File: src/rtl/fifo_sync_ctrl_if.sv
// Handshake, address and status bundle between the FIFO controller and its clients/fifomem.
// master = producer/consumer side, slave = controller side.
interface fifo_sync_ctrl_if #(
    parameter int address_Size = 5
);
    logic                    flush;
    logic                    wr_Req;
    logic                    rd_Req;
    logic                    w_Enable;
    logic [address_Size-1:0] w_Addr;
    logic [address_Size-1:0] r_Addr;
    logic                    fifo_Full;
    logic                    fifo_Empty;
    logic                    almost_Full;
    logic                    almost_Empty;
    logic [address_Size:0]   fill_Count;
    logic                    overflow_Err;
    logic                    underflow_Err;

    modport slave (
        input  flush, wr_Req, rd_Req,
        output w_Enable, w_Addr, r_Addr, fifo_Full, fifo_Empty,
               almost_Full, almost_Empty, fill_Count, overflow_Err, underflow_Err
    );

    modport master (
        output flush, wr_Req, rd_Req,
        input  w_Enable, w_Addr, r_Addr, fifo_Full, fifo_Empty,
               almost_Full, almost_Empty, fill_Count, overflow_Err, underflow_Err
    );
endinterface

File: src/rtl/fifo_sync_ctrl.sv
// Single-clock first-word-fall-through FIFO controller: owns the fifomem pointers
// and derives all status from registered pointer state.
module fifo_sync_ctrl #(
    parameter int address_Size = 5,
    parameter int af_Margin    = 2,
    parameter int ae_Margin    = 2
) (
    input logic               w_Clk,
    input logic               w_Rst,
    fifo_sync_ctrl_if.slave   bus
);
    localparam int DEPTH = 1 << address_Size;
    localparam logic [address_Size:0] AF_LVL = (address_Size+1)'(DEPTH - af_Margin);
    localparam logic [address_Size:0] AE_LVL = (address_Size+1)'(ae_Margin);

    logic [address_Size:0] wptr, rptr, fill;
    logic                  full, empty, push, pop;
    logic                  ovf_q, udf_q;

    // Extra MSB on each pointer distinguishes full from empty when the address bits match.
    assign empty = (wptr == rptr);
    assign full  = (wptr[address_Size-1:0] == rptr[address_Size-1:0]) &&
                   (wptr[address_Size] != rptr[address_Size]);
    assign fill  = wptr - rptr;

    assign push = bus.wr_Req & ~full  & ~bus.flush;
    assign pop  = bus.rd_Req & ~empty & ~bus.flush;

    always_ff @(posedge w_Clk) begin
        if (w_Rst) begin
            wptr  <= '0;
            rptr  <= '0;
            ovf_q <= 1'b0;
            udf_q <= 1'b0;
        end else if (bus.flush) begin
            wptr <= '0;
            rptr <= '0;
        end else begin
            if (push) wptr <= wptr + 1'b1;
            if (pop)  rptr <= rptr + 1'b1;
            if (bus.wr_Req & full)  ovf_q <= 1'b1;
            if (bus.rd_Req & empty) udf_q <= 1'b1;
        end
    end

    assign bus.w_Enable      = push;
    assign bus.w_Addr        = wptr[address_Size-1:0];
    assign bus.r_Addr        = rptr[address_Size-1:0];
    assign bus.fifo_Full     = full;
    assign bus.fifo_Empty    = empty;
    assign bus.fill_Count    = fill;
    assign bus.almost_Full   = (fill >= AF_LVL);
    assign bus.almost_Empty  = (fill <= AE_LVL);
    assign bus.overflow_Err  = ovf_q;
    assign bus.underflow_Err = udf_q;

    always_ff @(posedge w_Clk)
        assert (af_Margin < DEPTH && ae_Margin < DEPTH)
            else $error("fifo_sync_ctrl: af_Margin/ae_Margin must be below DEPTH");
endmodule

File: src/flat_wrapper.sv
// flat-port wrapper written by rule: the top's interface ports become plain ports
module fifo_sync_ctrl_flat 
#(
    parameter int address_Size = 5,
    parameter int af_Margin    = 2,
    parameter int ae_Margin    = 2
)
  (w_Clk, w_Rst, bus_flush, bus_wr_Req, bus_rd_Req, bus_w_Enable, bus_w_Addr, bus_r_Addr, bus_fifo_Full, bus_fifo_Empty, bus_almost_Full, bus_almost_Empty, bus_fill_Count, bus_overflow_Err, bus_underflow_Err);
  fifo_sync_ctrl_if #(.address_Size(address_Size)) bus_i ();
  input logic w_Clk;
  input logic w_Rst;
  input wire logic [$bits(bus_i.flush)-1:0] bus_flush;
  input wire logic [$bits(bus_i.wr_Req)-1:0] bus_wr_Req;
  input wire logic [$bits(bus_i.rd_Req)-1:0] bus_rd_Req;
  output wire logic [$bits(bus_i.w_Enable)-1:0] bus_w_Enable;
  output wire logic [$bits(bus_i.w_Addr)-1:0] bus_w_Addr;
  output wire logic [$bits(bus_i.r_Addr)-1:0] bus_r_Addr;
  output wire logic [$bits(bus_i.fifo_Full)-1:0] bus_fifo_Full;
  output wire logic [$bits(bus_i.fifo_Empty)-1:0] bus_fifo_Empty;
  output wire logic [$bits(bus_i.almost_Full)-1:0] bus_almost_Full;
  output wire logic [$bits(bus_i.almost_Empty)-1:0] bus_almost_Empty;
  output wire logic [$bits(bus_i.fill_Count)-1:0] bus_fill_Count;
  output wire logic [$bits(bus_i.overflow_Err)-1:0] bus_overflow_Err;
  output wire logic [$bits(bus_i.underflow_Err)-1:0] bus_underflow_Err;
  assign bus_i.flush = bus_flush;
  assign bus_i.wr_Req = bus_wr_Req;
  assign bus_i.rd_Req = bus_rd_Req;
  assign bus_w_Enable = bus_i.w_Enable;
  assign bus_w_Addr = bus_i.w_Addr;
  assign bus_r_Addr = bus_i.r_Addr;
  assign bus_fifo_Full = bus_i.fifo_Full;
  assign bus_fifo_Empty = bus_i.fifo_Empty;
  assign bus_almost_Full = bus_i.almost_Full;
  assign bus_almost_Empty = bus_i.almost_Empty;
  assign bus_fill_Count = bus_i.fill_Count;
  assign bus_overflow_Err = bus_i.overflow_Err;
  assign bus_underflow_Err = bus_i.underflow_Err;
  fifo_sync_ctrl #(.address_Size(address_Size), .af_Margin(af_Margin), .ae_Margin(ae_Margin)) u_core (.w_Clk(w_Clk), .w_Rst(w_Rst), .bus(bus_i));
endmodule
File: config.mk
export PLATFORM = asap7
export DESIGN_NAME = fifo_sync_ctrl_flat
export DESIGN_NICKNAME = d
export VERILOG_FILES = /design/src/rtl/fifo_sync_ctrl_if.sv /design/src/rtl/fifo_sync_ctrl.sv /design/src/flat_wrapper.sv
export SDC_FILE = /design/constraint.sdc
export NUM_CORES = 1
export LEC_CHECK = 0
export ABC_AREA = 1
export CORE_ASPECT_RATIO = 1.75
export CORE_MARGIN = 1.5
export CORE_UTILIZATION = 45
export CORNER = WC
export CTS_CLUSTER_DIAMETER = 20
export DETAILED_ROUTE_END_ITERATION = 6
export DONT_BUFFER_PORTS = 1
export PLACE_DENSITY = 0.68
export SKIP_CTS_REPAIR_TIMING = 1
export SLEW_MARGIN = 40
export SYNTH_ARGS = -nofsm -noshare
export SYNTH_HDL_FRONTEND = slang
export SYNTH_SLANG_ARGS = --single-unit
File: constraint.sdc
# times in ps, capacitances in fF
create_clock -name w_Clk -period 406 [get_ports w_Clk]
set_clock_uncertainty 20 [all_clocks]
set_input_delay 60.9 -clock w_Clk [delete_from_list [all_inputs] [get_ports w_Clk]]
set_output_delay 60.9 -clock w_Clk [all_outputs]
set_load 5 [all_outputs]
File: asap7_excerpts/config.mk
# Some lines of asap7/config.mk
# The design's config.mk overrides what is set with ?=.
export DONT_USE_CELLS          = *x1p*_ASAP7* *xp*_ASAP7*
export DONT_USE_CELLS          += SDF* ICG*
export MIN_ROUTING_LAYER       ?= M2
export MIN_CLK_ROUTING_LAYER   ?= M4
export MAX_ROUTING_LAYER       ?= M7
File: asap7_excerpts/tech.lef
# Some lines of asap7/lef/asap7_tech_1x_201209.lef
LAYER M1
  TYPE ROUTING ;
  DIRECTION VERTICAL ;
  PITCH 0.036 ;
  WIDTH 0.018 ;
END M1
LAYER M2
  TYPE ROUTING ;
  DIRECTION HORIZONTAL ;
  WIDTH 0.018 ;
  PITCH 0.045 0.036 ;
END M2
LAYER M3
  TYPE ROUTING ;
  DIRECTION VERTICAL ;
  PITCH 0.036 ;
  WIDTH 0.018 ;
END M3
LAYER M4
  TYPE ROUTING ;
  DIRECTION HORIZONTAL ;
  PITCH 0.048 ;
  WIDTH 0.024 ;
END M4
LAYER M5
  TYPE ROUTING ;
  DIRECTION VERTICAL ;
  PITCH 0.048 ;
  WIDTH 0.024 ;
END M5
LAYER M6
  TYPE ROUTING ;
  DIRECTION HORIZONTAL ;
  PITCH 0.064 ;
  WIDTH 0.032 ;
END M6
LAYER M7
  TYPE ROUTING ;
  DIRECTION VERTICAL ;
  PITCH 0.064 ;
  WIDTH 0.032 ;
  TYPE ROUTING ;
  DIRECTION VERTICAL ;
END M7
# Some lines of asap7/lef/asap7sc7p5t_28_R_1x_220121a.lef
SITE asap7sc7p5t
  CLASS CORE ;
  SIZE 0.054 BY 0.270 ;
END asap7sc7p5t
File: asap7_excerpts/setRC.tcl
# Some lines of asap7/setRC.tcl
# Resistance in kohm and capacitance in fF, per um of wire. Final timing uses extracted values instead.
set_layer_rc -layer M2 -resistance 4.62311E-02 -capacitance 1.84542E-01
set_layer_rc -layer M3 -resistance 3.63251E-02 -capacitance 1.53955E-01
set_layer_rc -layer M4 -resistance 2.03083E-02 -capacitance 1.89434E-01
set_layer_rc -layer M5 -resistance 1.93005E-02 -capacitance 1.71593E-01
set_layer_rc -layer M6 -resistance 1.18619E-02 -capacitance 1.76146E-01
set_layer_rc -layer M7 -resistance 1.25311E-02 -capacitance 1.47030E-01
set_wire_rc -signal -resistance 3.23151E-02 -capacitance 1.73323E-01
set_wire_rc -clock -resistance 5.13971E-02 -capacitance 1.44549E-01
File: asap7_excerpts/cells.lib
/* Parts of the Liberty data used for synthesis and timing (excerpt, values as in the source). It
   holds, for a selection of cell families, the type with the most instances after synthesis (run
   1). It also covers part of the worst setup path after synthesis (run 1). Delay tables are given
   for some arcs of that path, cut to the rows and columns near its slews and loads. The other
   tables are samples, cut to their first index points. Units and nominal conditions, the same in
   each file, are given once. Everything else is left out. */
/* asap7/lib/NLDM/asap7sc7p5t_AO_RVT_SS_nldm_211120.lib.gz */
library (asap7sc7p5t_AO_RVT_SS_nldm_211120) {
  delay_model : table_lookup;
  capacitive_load_unit (1,ff);
  leakage_power_unit : "1pW";
  time_unit : "1ps";
  voltage_unit : "1V";
  nom_temperature : 100;
  nom_voltage : 0.63;
  operating_conditions (PVT_0P63V_100C) {
    process : 1;
    temperature : 100;
    voltage : 0.63;
  }
  cell (AOI21x1_ASAP7_75t_R) {
    area : 0.11664;
    leakage_power () {
      value : 1808.77;
    }
    pin (Y) {
      direction : output;
      function : "(!A1 * !B) + (!A2 * !B)";
    }
    pin (A1) {
      direction : input;
      capacitance : 1.02945;
    }
    pin (A2) {
      direction : input;
      capacitance : 0.885352;
    }
    pin (B) {
      direction : input;
      capacitance : 1.06635;
    }
  }
}
/* asap7/lib/NLDM/asap7sc7p5t_INVBUF_RVT_SS_nldm_220122.lib.gz */
library (asap7sc7p5t_INVBUF_RVT_SS_nldm_211120) {
  lu_table_template (delay_template_7x7_x1) {
    variable_1 : input_net_transition;
    variable_2 : total_output_net_capacitance;
  }
  cell (INVx1_ASAP7_75t_R) {
    area : 0.04374;
    leakage_power () {
      value : 707.158;
    }
    pin (Y) {
      direction : output;
      function : "!A";
      timing () {
        related_pin : "A";
        timing_sense : negative_unate;
        timing_type : combinational;
        cell_rise (delay_template_7x7_x1) {
          index_1 ("40, 80, 160");
          index_2 ("0.72, 1.44, 2.88, 5.76, 11.52");
          values ( \
            "20.1677, 26.8262, 36.9058, 55.3468, 92.0173", \
            "26.7299, 36.0015, 49.924, 70.5385, 107.323", \
            "35.0102, 47.861, 67.3146, 96.2208, 137.845" \
          );
        }
      }
    }
    pin (A) {
      direction : input;
      capacitance : 0.578766;
    }
  }
}
/* asap7/lib/NLDM/asap7sc7p5t_OA_RVT_SS_nldm_211120.lib.gz */
library (asap7sc7p5t_OA_RVT_SS_nldm_211120) {
  cell (OAI21x1_ASAP7_75t_R) {
    area : 0.11664;
    leakage_power () {
      value : 1909.21;
    }
    pin (Y) {
      direction : output;
      function : "(!A1 * !A2) + (!B)";
    }
    pin (A1) {
      direction : input;
      capacitance : 1.02824;
    }
    pin (A2) {
      direction : input;
      capacitance : 0.874367;
    }
    pin (B) {
      direction : input;
      capacitance : 1.16756;
    }
  }
}
/* asap7/lib/NLDM/asap7sc7p5t_SEQ_RVT_SS_nldm_220123.lib */
library (asap7sc7p5t_SEQ_RVT_SS_nldm_220123) {
  lu_table_template (delay_template_7x7) {
    variable_1 : input_net_transition;
    variable_2 : total_output_net_capacitance;
  }
  power_lut_template (passive_power_template_7x1) {
    variable_1 : input_transition_time;
  }
  cell (DFFHQNx1_ASAP7_75t_R) {
    area : 0.2916;
    leakage_power () {
      value : 3148.24;
    }
    pin (QN) {
      direction : output;
      function : "IQN";
      timing () {
        related_pin : "CLK";
        timing_sense : non_unate;
        timing_type : rising_edge;
        cell_fall (delay_template_7x7) {
          index_1 ("5, 10, 20");
          index_2 ("1.44, 2.88, 5.76");
          values ( \
            "77.2515, 90.3294, 109.369", \
            "79.0601, 92.1511, 111.196", \
            "82.6789, 95.7604, 114.813" \
          );
        }
      }
    }
    pin (CLK) {
      direction : input;
      capacitance : 0.446638;
      internal_power () {
        when : "(!D * !QN)";
        fall_power (passive_power_template_7x1) {
          index_1 ("5, 10, 20");
          values ( \
            "0.451302, 0.449199, 0.445102" \
          );
        }
      }
    }
    pin (D) {
      direction : input;
      capacitance : 0.524726;
    }
    ff (IQN,IQNN) {
      clocked_on : "CLK";
      next_state : "!D";
    }
  }
}
/* asap7/lib/NLDM/asap7sc7p5t_SIMPLE_RVT_SS_nldm_211120.lib.gz */
library (asap7sc7p5t_SIMPLE_RVT_SS_nldm_211120) {
  lu_table_template (delay_template_7x7_x1) {
    variable_1 : input_net_transition;
    variable_2 : total_output_net_capacitance;
  }
  cell (AND2x2_ASAP7_75t_R) {
    area : 0.08748;
    pin (Y) {
      direction : output;
      function : "(A * B)";
      timing () {
        related_pin : "B";
        timing_sense : positive_unate;
        timing_type : combinational;
        cell_rise (delay_template_7x7_x1) {
          index_1 ("80, 160");
          index_2 ("1.44, 2.88");
          values ( \
            "48.3686, 54.1786", \
            "61.0362, 67.081" \
          );
        }
      }
    }
    pin (A) {
      direction : input;
      capacitance : 0.447496;
    }
    pin (B) {
      direction : input;
      capacitance : 0.490388;
    }
  }
  cell (NAND2x1_ASAP7_75t_R) {
    area : 0.08748;
    leakage_power () {
      value : 1019.9;
    }
    pin (Y) {
      direction : output;
      function : "(!A) + (!B)";
      timing () {
        related_pin : "A";
        timing_sense : negative_unate;
        timing_type : combinational;
        cell_fall (delay_template_7x7_x1) {
          index_1 ("5, 10, 20");
          index_2 ("0.72, 1.44");
          values ( \
            "10.402, 13.6025", \
            "12.0322, 15.2586", \
            "14.6827, 18.1063" \
          );
        }
      }
    }
    pin (A) {
      direction : input;
      capacitance : 0.924899;
    }
    pin (B) {
      direction : input;
      capacitance : 0.924444;
    }
  }
  cell (NOR2x1_ASAP7_75t_R) {
    area : 0.08748;
    pin (Y) {
      direction : output;
      function : "(!A * !B)";
      timing () {
        related_pin : "B";
        timing_sense : negative_unate;
        timing_type : combinational;
        cell_rise (delay_template_7x7_x1) {
          index_1 ("20, 40, 80");
          index_2 ("2.88, 5.76, 11.52");
          values ( \
            "30.6211, 48.9933, 85.4895", \
            "36.9603, 55.316, 91.9271", \
            "47.462, 68.3238, 104.858" \
          );
        }
      }
    }
    pin (A) {
      direction : input;
      capacitance : 0.940205;
    }
    pin (B) {
      direction : input;
      capacitance : 0.955654;
    }
  }
}
### The excerpt's cells in the synthesized netlist (run 1)

Instances and area:

| cell type | count | total area (um^2) |
|---|---|---|
| NAND2x1 | 26 | 2.274 |
| AOI21x1 | 22 | 2.566 |
| INVx1 | 18 | 0.787 |
| OAI21x1 | 17 | 1.983 |
| DFFHQNx1 | 14 | 4.082 |
| NOR2x1 | 14 | 1.225 |
| AND2x2 | 5 | 0.437 |
| other types (15) | 53 | 6.546 |
| all cells | 169 | 19.902 |

### Cell delays on the worst setup path before layout (run 1)

OpenSTA, ideal clock, no wires.

| start of the path | value |
|---|---|
| kind | reg2out |
| clock arrival at the launching flip-flop | 0.0 ps |

Arc by arc:

| cell type | pins | transitions | input transition (ps) | fanout | load capacitance (fF) | arc delay (ps) | arrival at the output (ps) |
|---|---|---|---|---|---|---|---|
| DFFHQNx1 | CLK to QN | rise to fall | 0.0 | 4 | 3.20 | 90.6 | 90.6 |
| INVx1 | A to Y | fall to rise | 57.9 | 5 | 5.31 | 59.1 | 149.8 |
| FAx1 | B to CON | rise to fall | 85.1 | 3 | 2.54 | 65.4 | 215.2 |
| INVx1 | A to Y | fall to rise | 76.7 | 2 | 2.03 | 40.8 | 256.0 |
| NOR2x1 | A to Y | rise to fall | 49.2 | 2 | 1.83 | 33.0 | 289.0 |
| NOR2x1 | B to Y | fall to rise | 33.7 | 2 | 5.49 | 51.6 | 340.6 |
| AND2x2 | B to Y | rise to rise | 85.7 | 1 | 0.92 | 47.2 | 387.8 |
| NAND2x1 | A to Y | rise to fall | 17.6 | 1 | 0.87 | 14.8 | 402.5 |
| OAI21x1 | A2 to Y | fall to rise | 30.2 | 1 | 5.00 | 48.8 | 451.4 |

| end of the path | value |
|---|---|
| data arrival time | 451.4 ps |
| data required time | 325.1 ps |
| path slack | -126.3 ps |

==> flow_metrics.env, run 1 <==
export IMPL_status="finished, violations left"
export IMPL_violations="setup timing"
export IMPL_numCtsBuffers=3
export IMPL_ir_drop_mv=0.982
export IMPL_fmax_mhz=1890
export IMPL_worstPathMaxFanout=3
export IMPL_vias_per_cell=5.21
export IMPL_drc=0
export IMPL_dr_wl_m4_um=29
export IMPL_dp_slack_ps=-56.5
export IMPL_p_int_mw=0.0413
export IMPL_area_growth_pct=22.2
export IMPL_cts_tree="done"
export IMPL_yosysWarnings=1
export IMPL_start_util=0.464
export IMPL_final_cell_area_sq_um=24.3
export IMPL_period_needed_ps=528
export IMPL_ios=28
export IMPL_clock_sinks=14
export IMPL_final_cell_mix="32 x BUFx2, 24 x NAND2x1, 22 x AOI21x1"
export IMPL_num_vias=1349
export IMPL_pwr_share_comb=0.160
export IMPL_worstPathRequired_ps=325
export IMPL_wl_m3_um=219
export IMPL_core_area_sq_um=42.9
export IMPL_clock_latency_ps=63
export IMPL_sw_frac_of_total=0.282
export IMPL_drive_gt1_frac=0.436
export IMPL_finalHoldViolCount=0
export IMPL_postRouteAntennaNets=0
export IMPL_place_hpwl_um=333
export IMPL_routed_wl_um=378
export IMPL_rsz0062_at_grt="true"
export IMPL_first_pass_iters=2
export IMPL_port_buffers=0
export IMPL_core_rowCount=32
export IMPL_n_antenna_cell=0
export IMPL_synth_cells=169
export IMPL_grt_max_degree=13
export IMPL_power_total_mw=0.0581
export IMPL_layout_commonest_cell="BUFx2"
export IMPL_die_h_um=11.8
export IMPL_start_kind="flop"
export IMPL_first_global_vias=1389
export IMPL_hp_class="in2reg"
export IMPL_gr_total_overflow=0
export IMPL_dieArea_sq_um=94.7
export IMPL_ys_types=22
export IMPL_gp_congestion=0.501
export IMPL_clkTransAtPathRegs_ps=41
export IMPL_arrival_ps=447
export IMPL_wl_per_cell_um=1.46
export IMPL_slew_headroom=0.635
export IMPL_synth_fp_nets=175
export IMPL_seqPwrFrac=0.561
export IMPL_cap_viol_max_count=0
export IMPL_fin_ws_ps=-122
export IMPL_place_area_sq_um=23.4
export IMPL_worstMarginPinSlew_ps=117
export IMPL_root_buffer="BUFx2"
export IMPL_drt_m2_wl_um=116
export IMPL_p_per_area_nw_per_um2=2390
export IMPL_setup_viol=25
export IMPL_slew_violations=0
export IMPL_power_leakage_nw=367
export IMPL_netlist_area_sq_um=19.9
export IMPL_crit_type="reg2out"
export IMPL_cts_buffer_depth=2
export IMPL_synth_area_per_cell_sq_um=0.118
export IMPL_finalCritPeriodShare=1.30
export IMPL_final_nets=203
export IMPL_synth_seq_cells=14
export IMPL_synth_seq_area_share=0.205
export IMPL_crit_path_end_kind="output port"
export IMPL_h_tree_depth=1
export IMPL_switchingPower_mw=0.0164
export IMPL_p_clk_frac=0.279
export IMPL_grt_util_all_layers=0.0517
export IMPL_initialDrtViolationCount=33
export IMPL_grt_pass1_wl_um=637
export IMPL_nFillCells=228
export IMPL_fp_dieW_um=8.03
-- critical path, cell delays in order, from the launching register on --
cell,delay [ps]
DFFHQNx1,99
INVx3,23
NAND2x2,17
FAx1,88
INVx1,34
BUFx3,34
AND2x4,28
NAND2x2,12
OAI21x1,47
-- kinds of logic (layout without fill, tap and decap cells) --
family | Yosys count | count (layout) | synth area share
buffers and inverters | 42 | 68 | 0.133
adder cells (fa/ha/maj) | 2 | 2 | 0.0168
AO/OA/AOI/OAI | 41 | 41 | 0.243
AND/OR/NAND/NOR | 51 | 51 | 0.248
flip-flops | 14 | 14 | 0.205
XOR/XNOR | 19 | 19 | 0.153
-- metrics by stage --
stage               utilization  std cells  TNS (ps)  hold WS (ps)
floorplan                     -        169      -217          32.2
global placement          0.544        250      -435          32.6
detailed placement        0.544        250      -541          33.3
CTS                       0.550        253     -1411         -42.4
global route              0.567        259     -1760          10.1
finish                    0.567        259     -1318          10.8
-- final cells by class --
class | instances | area, sq um | share of cell area
Multi-Input combinational cell | 113 | 13.5 | 0.553
Sequential cell | 14 | 4.08 | 0.168
Timing Repair Buffer | 41 | 3.48 | 0.143
Tap cell | 64 | 1.87 | 0.0767
Inverter | 24 | 1.21 | 0.0498
Clock buffer | 3 | 0.219 | 0.00899
-- metal layers --
layer / GRT usage / share of wire
M7: 0 / 0
M5: 0.0173 / 0.034
M3: 0.125 / 0.58
M6: 0 / 0
M2: 0.0865 / 0.31
M4: 0.0185 / 0.077
-- path summary, 6_finish.rpt --
path	startpoint	endpoint	slack, ps	cells after the start
worst min register to register	u_core.bus.overflow_Err	u_core.bus.overflow_Err	61	1
worst max-delay path	u_core.rptr[0]	bus_almost_Full	-122	8
worst max register to register	u_core.wptr[0]	u_core.rptr[4]	-27	7
worst min-delay path	w_Rst	u_core.bus.underflow_Err	11	3
-- power groups by stage --
stage	Combinational [mW]	Sequential [mW]	Clock (mW)
after global placement	0.00881	0.0339	0
after detailed placement	0.00886	0.0339	0
after floorplan	0.00751	0.0338	0
after CTS	0.00886	0.0326	0.0164
final	0.00931	0.0326	0.0162
after global routing	0.00978	0.0326	0.0171
-- state kept, by name (all words and copies together) (netlist names) --
signal	cells
u_core.bus.overflow_Err	1
u_core.bus.underflow_Err	1
u_core.rptr	6
u_core.wptr	6
-- cell usage after synthesis --
cell	count	area [sq um]
OAI21x1	17	1.98
DFFHQNx1	14	4.08
XOR2x2	13	2.08
OR2x2	1	0.0875
FAx1	1	0.204
NOR3x1	2	0.321
NAND2x1	26	2.27
AOI21x1	22	2.57
NAND2x2	1	0.146
BUFx2	12	0.875
NAND3x1	1	0.160
NOR2x1	14	1.22
BUFx3	4	0.350
XNOR2x2	6	0.962
AND2x2	5	0.437
NAND3x2	1	0.292
BUFx6f	2	0.292
MAJx2	1	0.131
OAI22x1	1	0.146
INVx1	18	0.787
INVx2	6	0.350
AOI22x1	1	0.146
Power figures use the tool's default switching activity.
==> inputs of run 2 (changes only) <==
--- a/config.mk
+++ b/config.mk
@@ -10,3 +10,3 @@
 export CORE_MARGIN = 1.5
-export CORE_UTILIZATION = 45
+export CORE_UTILIZATION = 57
 export CORNER = WC
@@ -15,3 +15,3 @@
 export DONT_BUFFER_PORTS = 1
-export PLACE_DENSITY = 0.68
+export PLACE_DENSITY = 0.82
 export SKIP_CTS_REPAIR_TIMING = 1
==> constraint.sdc (replaced) <==
# times in ps, capacitances in fF
create_clock -name w_Clk -period 406 [get_ports w_Clk]
set_clock_uncertainty 20 [all_clocks]
set_input_delay 20.3 -clock w_Clk [delete_from_list [all_inputs] [get_ports w_Clk]]
set_output_delay 20.3 -clock w_Clk [all_outputs]
set_load 5 [all_outputs]
==> run 2 against run 1 <==
Compared with the run above: the run still ends with setup timing unresolved; maximum frequency increased by 10%; global-route usage is 0.77 points higher; non-clock buffer count increased by 14; sequential cell count is the same; largest power group unchanged; worst setup slack better by 49 ps; via count is 6.4% higher; first-iteration DRC count down 73%; cell count is 2.3% higher.
==> flow_metrics.env, run 2 (synthesis results as in run 1) <==
export IMPL_power_leakage_nw=400
export IMPL_violations="setup timing"
export IMPL_num_vias=1435
export IMPL_final_cell_mix="40 x BUFx2, 24 x NAND2x1, 22 x AOI21x1"
export IMPL_die_h_um=10.8
export IMPL_core_rowCount=28
export IMPL_arrival_ps=439
export IMPL_initialDrtViolationCount=9
export IMPL_clock_latency_ps=61
export IMPL_setup_viol=20
export IMPL_drive_gt1_frac=0.493
export IMPL_p_per_area_nw_per_um2=2300
export IMPL_wl_per_cell_um=1.54
export IMPL_grt_pass1_wl_um=627
export IMPL_layout_commonest_cell="BUFx2"
export IMPL_reg_top3="u_core.rptr x6, u_core.wptr x6"
export IMPL_worstPathRequired_ps=366
export IMPL_vias_per_cell=5.42
export IMPL_numCtsBuffers=3
export IMPL_h_tree_depth=1
export IMPL_status="finished, violations left"
export IMPL_power_total_mw=0.0585
export IMPL_hold_path_end="u_core.bus.overflow_Err"
export IMPL_dp_cells=242
export IMPL_start_kind="flop"
export IMPL_routed_wl_um=408
export IMPL_final_nets=217
export IMPL_rsz0062_at_grt="true"
export IMPL_crit_path_end_kind="output port"
export IMPL_slew_violations=0
export IMPL_port_buffers=0
export IMPL_rr_worst_depth=8
export IMPL_r2r_end="u_core.wptr[4]"
export IMPL_finalNonFillerCells=265
export IMPL_first_pass_iters=2
export IMPL_worstMarginPinSlew_ps=116
export IMPL_hold_ws_ps=6.12
export IMPL_cp_startpoint="u_core.rptr[0]"
export IMPL_area_growth_pct=27.9
export IMPL_grt_util_all_layers=0.0595
export IMPL_worstHoldPathCells=4
export IMPL_start_util=0.595
export IMPL_period_needed_ps=479
export IMPL_fin_ws_ps=-73.1
export IMPL_finalHoldViolCount=0
export IMPL_r2r_slack_ps=-36
export IMPL_gp_congestion=0.526
export IMPL_cts_buffer_depth=2
export IMPL_grt_max_degree=13
export IMPL_crit_type="reg2out"
export IMPL_worstPathMaxFanout=8
export IMPL_worstReg2RegStart="u_core.rptr[0]"
export IMPL_cts_tree="done"
export IMPL_slew_headroom=0.638
export IMPL_postRouteAntennaNets=0
export IMPL_fmax_mhz=2090
export IMPL_place_hpwl_um=338
export IMPL_ios=28
export IMPL_drc=0
export IMPL_cap_viol_max_count=0
export IMPL_n_antenna_cell=0
export IMPL_finalCritPeriodShare=1.18
export IMPL_gr_total_overflow=0
export IMPL_clkTransAtPathRegs_ps=37
export IMPL_dieArea_sq_um=80.8
export IMPL_root_buffer="BUFx2"
export IMPL_tns_ps=-716
export IMPL_ir_drop_mv=1.05
export IMPL_core_area_sq_um=33.5
export IMPL_min_from="bus_wr_Req"
export IMPL_first_global_vias=1391
export IMPL_clock_sinks=14
export IMPL_fp_dieW_um=7.47
export IMPL_hp_class="in2reg"
==> run 2: layout make-up <==
type	count	area [sq um]
Clock buffer	3	0.219
Inverter	24	1.24
Fill cell	158	8.02
Sequential cell	14	4.08
Tap cell	56	1.63
Timing Repair Buffer	55	4.56
Multi-Input combinational cell	113	13.7
==> run 2: worst max-delay path by stage <==
stage                             endpoint  slack, ps  cells past startpoint
after global placement      bus_fifo_Empty        -16                      6
after global routing      bus_almost_Empty        -91                      8
after detailed placement     bus_fifo_Full        -22                      6
after floorplan           bus_almost_Empty        -53                     10
after CTS                    bus_fifo_Full        -96                      6
final                       bus_fifo_Empty        -73                      6
==> run 2: layer usage <==
metal | part of all wire | up-vias | routed length, um | global-route usage
M1 | - | 589 | - | -
M6 | 0 | 0 | 0 | 0
M4 | 0.074 | 14 | 30 | 0.0240
M7 | 0 | - | 0 | 0
M3 | 0.60 | 50 | 244 | 0.149
M5 | 0.029 | 0 | 12 | 0.0167
M2 | 0.30 | 782 | 121 | 0.0941
==> run 2: stage by stage <==
stage	setup slack, ps	util	instance area [sq um]
2_1_floorplan	-53.5	-	20.1
3_3_place_gp	-15.9	0.683	22.9
3_5_place_dp	-21.6	0.683	22.9
4_1_cts	-96.5	0.689	23.1
5_1_grt	-90.8	0.760	25.5
6_report	-73.1	0.760	25.5
==> run 2: worst max-delay path, cell delays in order, from the launching register on <==
cell      delay, ps
DFFHQNx1         95
BUFx2            53
XNOR2x2          70
NAND3x2          30
BUFx3            41
NOR3x2           37
BUFx3            51
==> run 2: power by group <==
group	internal [mW]	switching, mW	total [mW]
sequential	0.0323	0.000256	0.0326
combinational	0.00370	0.00637	0.0104
clock	0.00595	0.00954	0.0155
total	0.0420	0.0162	0.0585
==> inputs of run 3 (changes only) <==
- PLACE_DENSITY: 0.82 -> 0.79
==> run 3 against run 2 <==
Compared with the run above: the run still ends with setup timing unresolved; worst setup slack worse by 17 ps; sequential power about the same; design area up 0.63%; routed wire length up 3.7%; register-to-register slack worse by 16 ps; die area unchanged; global-route usage up 0.25 points; core utilization up 0.48 points; via count up 1.5%; non-clock buffer count up 5; worst hold slack worse by 1.6 ps; critical endpoint is now bus_almost_Full; largest power group unchanged.
==> flow_metrics.env, run 3 (synthesis results as in run 1) <==
export IMPL_crit_type="reg2out"
export IMPL_drive_gt1_frac=0.491
export IMPL_postRouteAntennaNets=0
export IMPL_layout_commonest_cell="BUFx2"
export IMPL_max_stage_delay_ps=104
export IMPL_busiest_layer="M3"
export IMPL_num_vias=1456
export IMPL_h_tree_depth=1
export IMPL_worstReg2RegStart="u_core.wptr[0]"
export IMPL_hp_class="in2reg"
export IMPL_m4_usage=0.0240
export IMPL_first_global_vias=1477
export IMPL_ios=28
export IMPL_pwr_share_comb=0.196
export IMPL_power_leakage_nw=390
export IMPL_cp_startpoint="u_core.rptr[0]"
export IMPL_r2r_end="u_core.rptr[4]"
export IMPL_setup_viol=24
export IMPL_p_clk_frac=0.265
export IMPL_final_cell_mix="47 x BUFx2, 25 x NAND2x1, 22 x AOI21x1"
export IMPL_crit_buf_inv=2
export IMPL_fin_ws_ps=-90.1
export IMPL_switchingPower_mw=0.0170
export IMPL_sw_frac_of_total=0.282
export IMPL_worstMarginPinSlew_ps=118
export IMPL_port_buffers=0
export IMPL_root_buffer="BUFx2"
export IMPL_fmax_mhz=2020
export IMPL_grt_pass1_wl_um=648
export IMPL_ir_drop_mv=1.07
export IMPL_period_needed_ps=496
export IMPL_grt_util_all_layers=0.0619
export IMPL_power_total_mw=0.0605
export IMPL_worstPathMaxFanout=3
export IMPL_arrival_ps=456
export IMPL_slew_headroom=0.631
export IMPL_slew_violations=0
export IMPL_cts_tree="done"
export IMPL_clkTransAtPathRegs_ps=39
export IMPL_area_growth_pct=28.7
export IMPL_min_from="bus_wr_Req"
export IMPL_n_antenna_cell=0
export IMPL_finalCritPeriodShare=1.22
export IMPL_place_hpwl_um=346
export IMPL_path_cells="INVx3 -> NAND2x2 -> FAx1 -> INVx1 -> NOR2x1 -> NOR2x2 -> AND2x2 -> NAND2x1 -> OAI21x1"
export IMPL_m2_usage=0.100
export IMPL_p_per_area_nw_per_um2=2360
export IMPL_r2r_slack_ps=-51
export IMPL_rsz0062_at_grt="true"
export IMPL_numCtsBuffers=3
export IMPL_die_h_um=10.8
export IMPL_gr_total_overflow=0
export IMPL_core_area_sq_um=33.5
export IMPL_wl_per_cell_um=1.57
export IMPL_reg_top3="u_core.rptr x6, u_core.wptr x6"
export IMPL_finalHoldViolCount=0
export IMPL_final_nets=222
export IMPL_dieArea_sq_um=80.8
export IMPL_seqPwrFrac=0.539
export IMPL_cts_buffer_depth=2
export IMPL_first_pass_iters=2
export IMPL_core_rowCount=28
export IMPL_gp_congestion=0.514
export IMPL_clock_sinks=14
export IMPL_worstPathRequired_ps=366
export IMPL_cp_num_cells=9
export IMPL_fp_dieW_um=7.47
export IMPL_cp_slowest_cell="DFFHQNx1"
export IMPL_grt_max_degree=13
export IMPL_cap_viol_max_count=0
export IMPL_clock_latency_ps=62
export IMPL_violations="setup timing"
export IMPL_drc=0
export IMPL_vias_per_cell=5.39
export IMPL_crit_path_end="bus_almost_Full"
export IMPL_hold_ws_ps=4.55
export IMPL_crit_path_end_kind="output port"
export IMPL_grt_util_m3=0.154
export IMPL_start_kind="flop"
export IMPL_initialDrtViolationCount=7
export IMPL_routed_wl_um=423
export IMPL_cp_top_family="simple AND/OR/NAND/NOR gates"
export IMPL_start_util=0.595
export IMPL_p_int_mw=0.0430
export IMPL_rr_worst_depth=8
export IMPL_status="finished, violations left"
run 3: worst min-delay path, delay by kind of cell:
kind	cells	cell delay [ps]
AOI/OAI and AO/OA	1	15
buffers and inverters	1	23
and+or+nand+nor	2	54
run 3: per-layer routing:
| layer | share of wire | routed length, um |
|---|---|---|
| M2 | 0.30 | 128 |
| M3 | 0.60 | 253 |
| M4 | 0.066 | 28 |
| M5 | 0.031 | 13 |
| M6 | 0 | 0 |
| M7 | 0 | 0 |
run 3: worst min path at each step:
stage / cells past startpoint / to / slack (ps)
floorplan: 1 / u_core.bus.overflow_Err / -8
global placement: 1 / u_core.bus.underflow_Err / -8
detailed placement: 1 / u_core.bus.underflow_Err / -7
CTS: 1 / u_core.bus.underflow_Err / -83
global route: 4 / u_core.bus.overflow_Err / 3
finish: 4 / u_core.bus.overflow_Err / 5
run 3: cell type report:
type | count | area [sq um]
Multi-Input combinational cell | 113 | 13.5
Fill cell | 155 | 7.86
Timing Repair Buffer | 60 | 4.93
Sequential cell | 14 | 4.08
Tap cell | 56 | 1.63
Inverter | 24 | 1.22
Clock buffer | 3 | 0.219
run 3: per-stage QoR:
step | setup slack (ps) | instance area, sq um | utilization | setup TNS (ps) | cells
5_1_grt | -110 | 25.6 | 0.765 | -1423 | 270
2_1_floorplan | -53.5 | 20.1 | - | -99.9 | 169
3_3_place_gp | -3.26 | 23.3 | 0.695 | -17.0 | 246
3_5_place_dp | -14.6 | 23.3 | 0.695 | -111 | 246
6_report | -90.1 | 25.6 | 0.765 | -1066 | 270
4_1_cts | -90.4 | 23.5 | 0.701 | -706 | 249
run 3: power by group through the flow:
| stage | combinational (mW) | clock, mW | sequential [mW] |
|---|---|---|---|
| 2_1_floorplan | 0.00751 | 0 | 0.0338 |
| 5_1_grt | 0.0123 | 0.0171 | 0.0326 |
| 3_3_place_gp | 0.00850 | 0 | 0.0339 |
| 4_1_cts | 0.00866 | 0.0158 | 0.0326 |
| 6_report | 0.0118 | 0.0160 | 0.0326 |
| 3_5_place_dp | 0.00866 | 0 | 0.0339 |
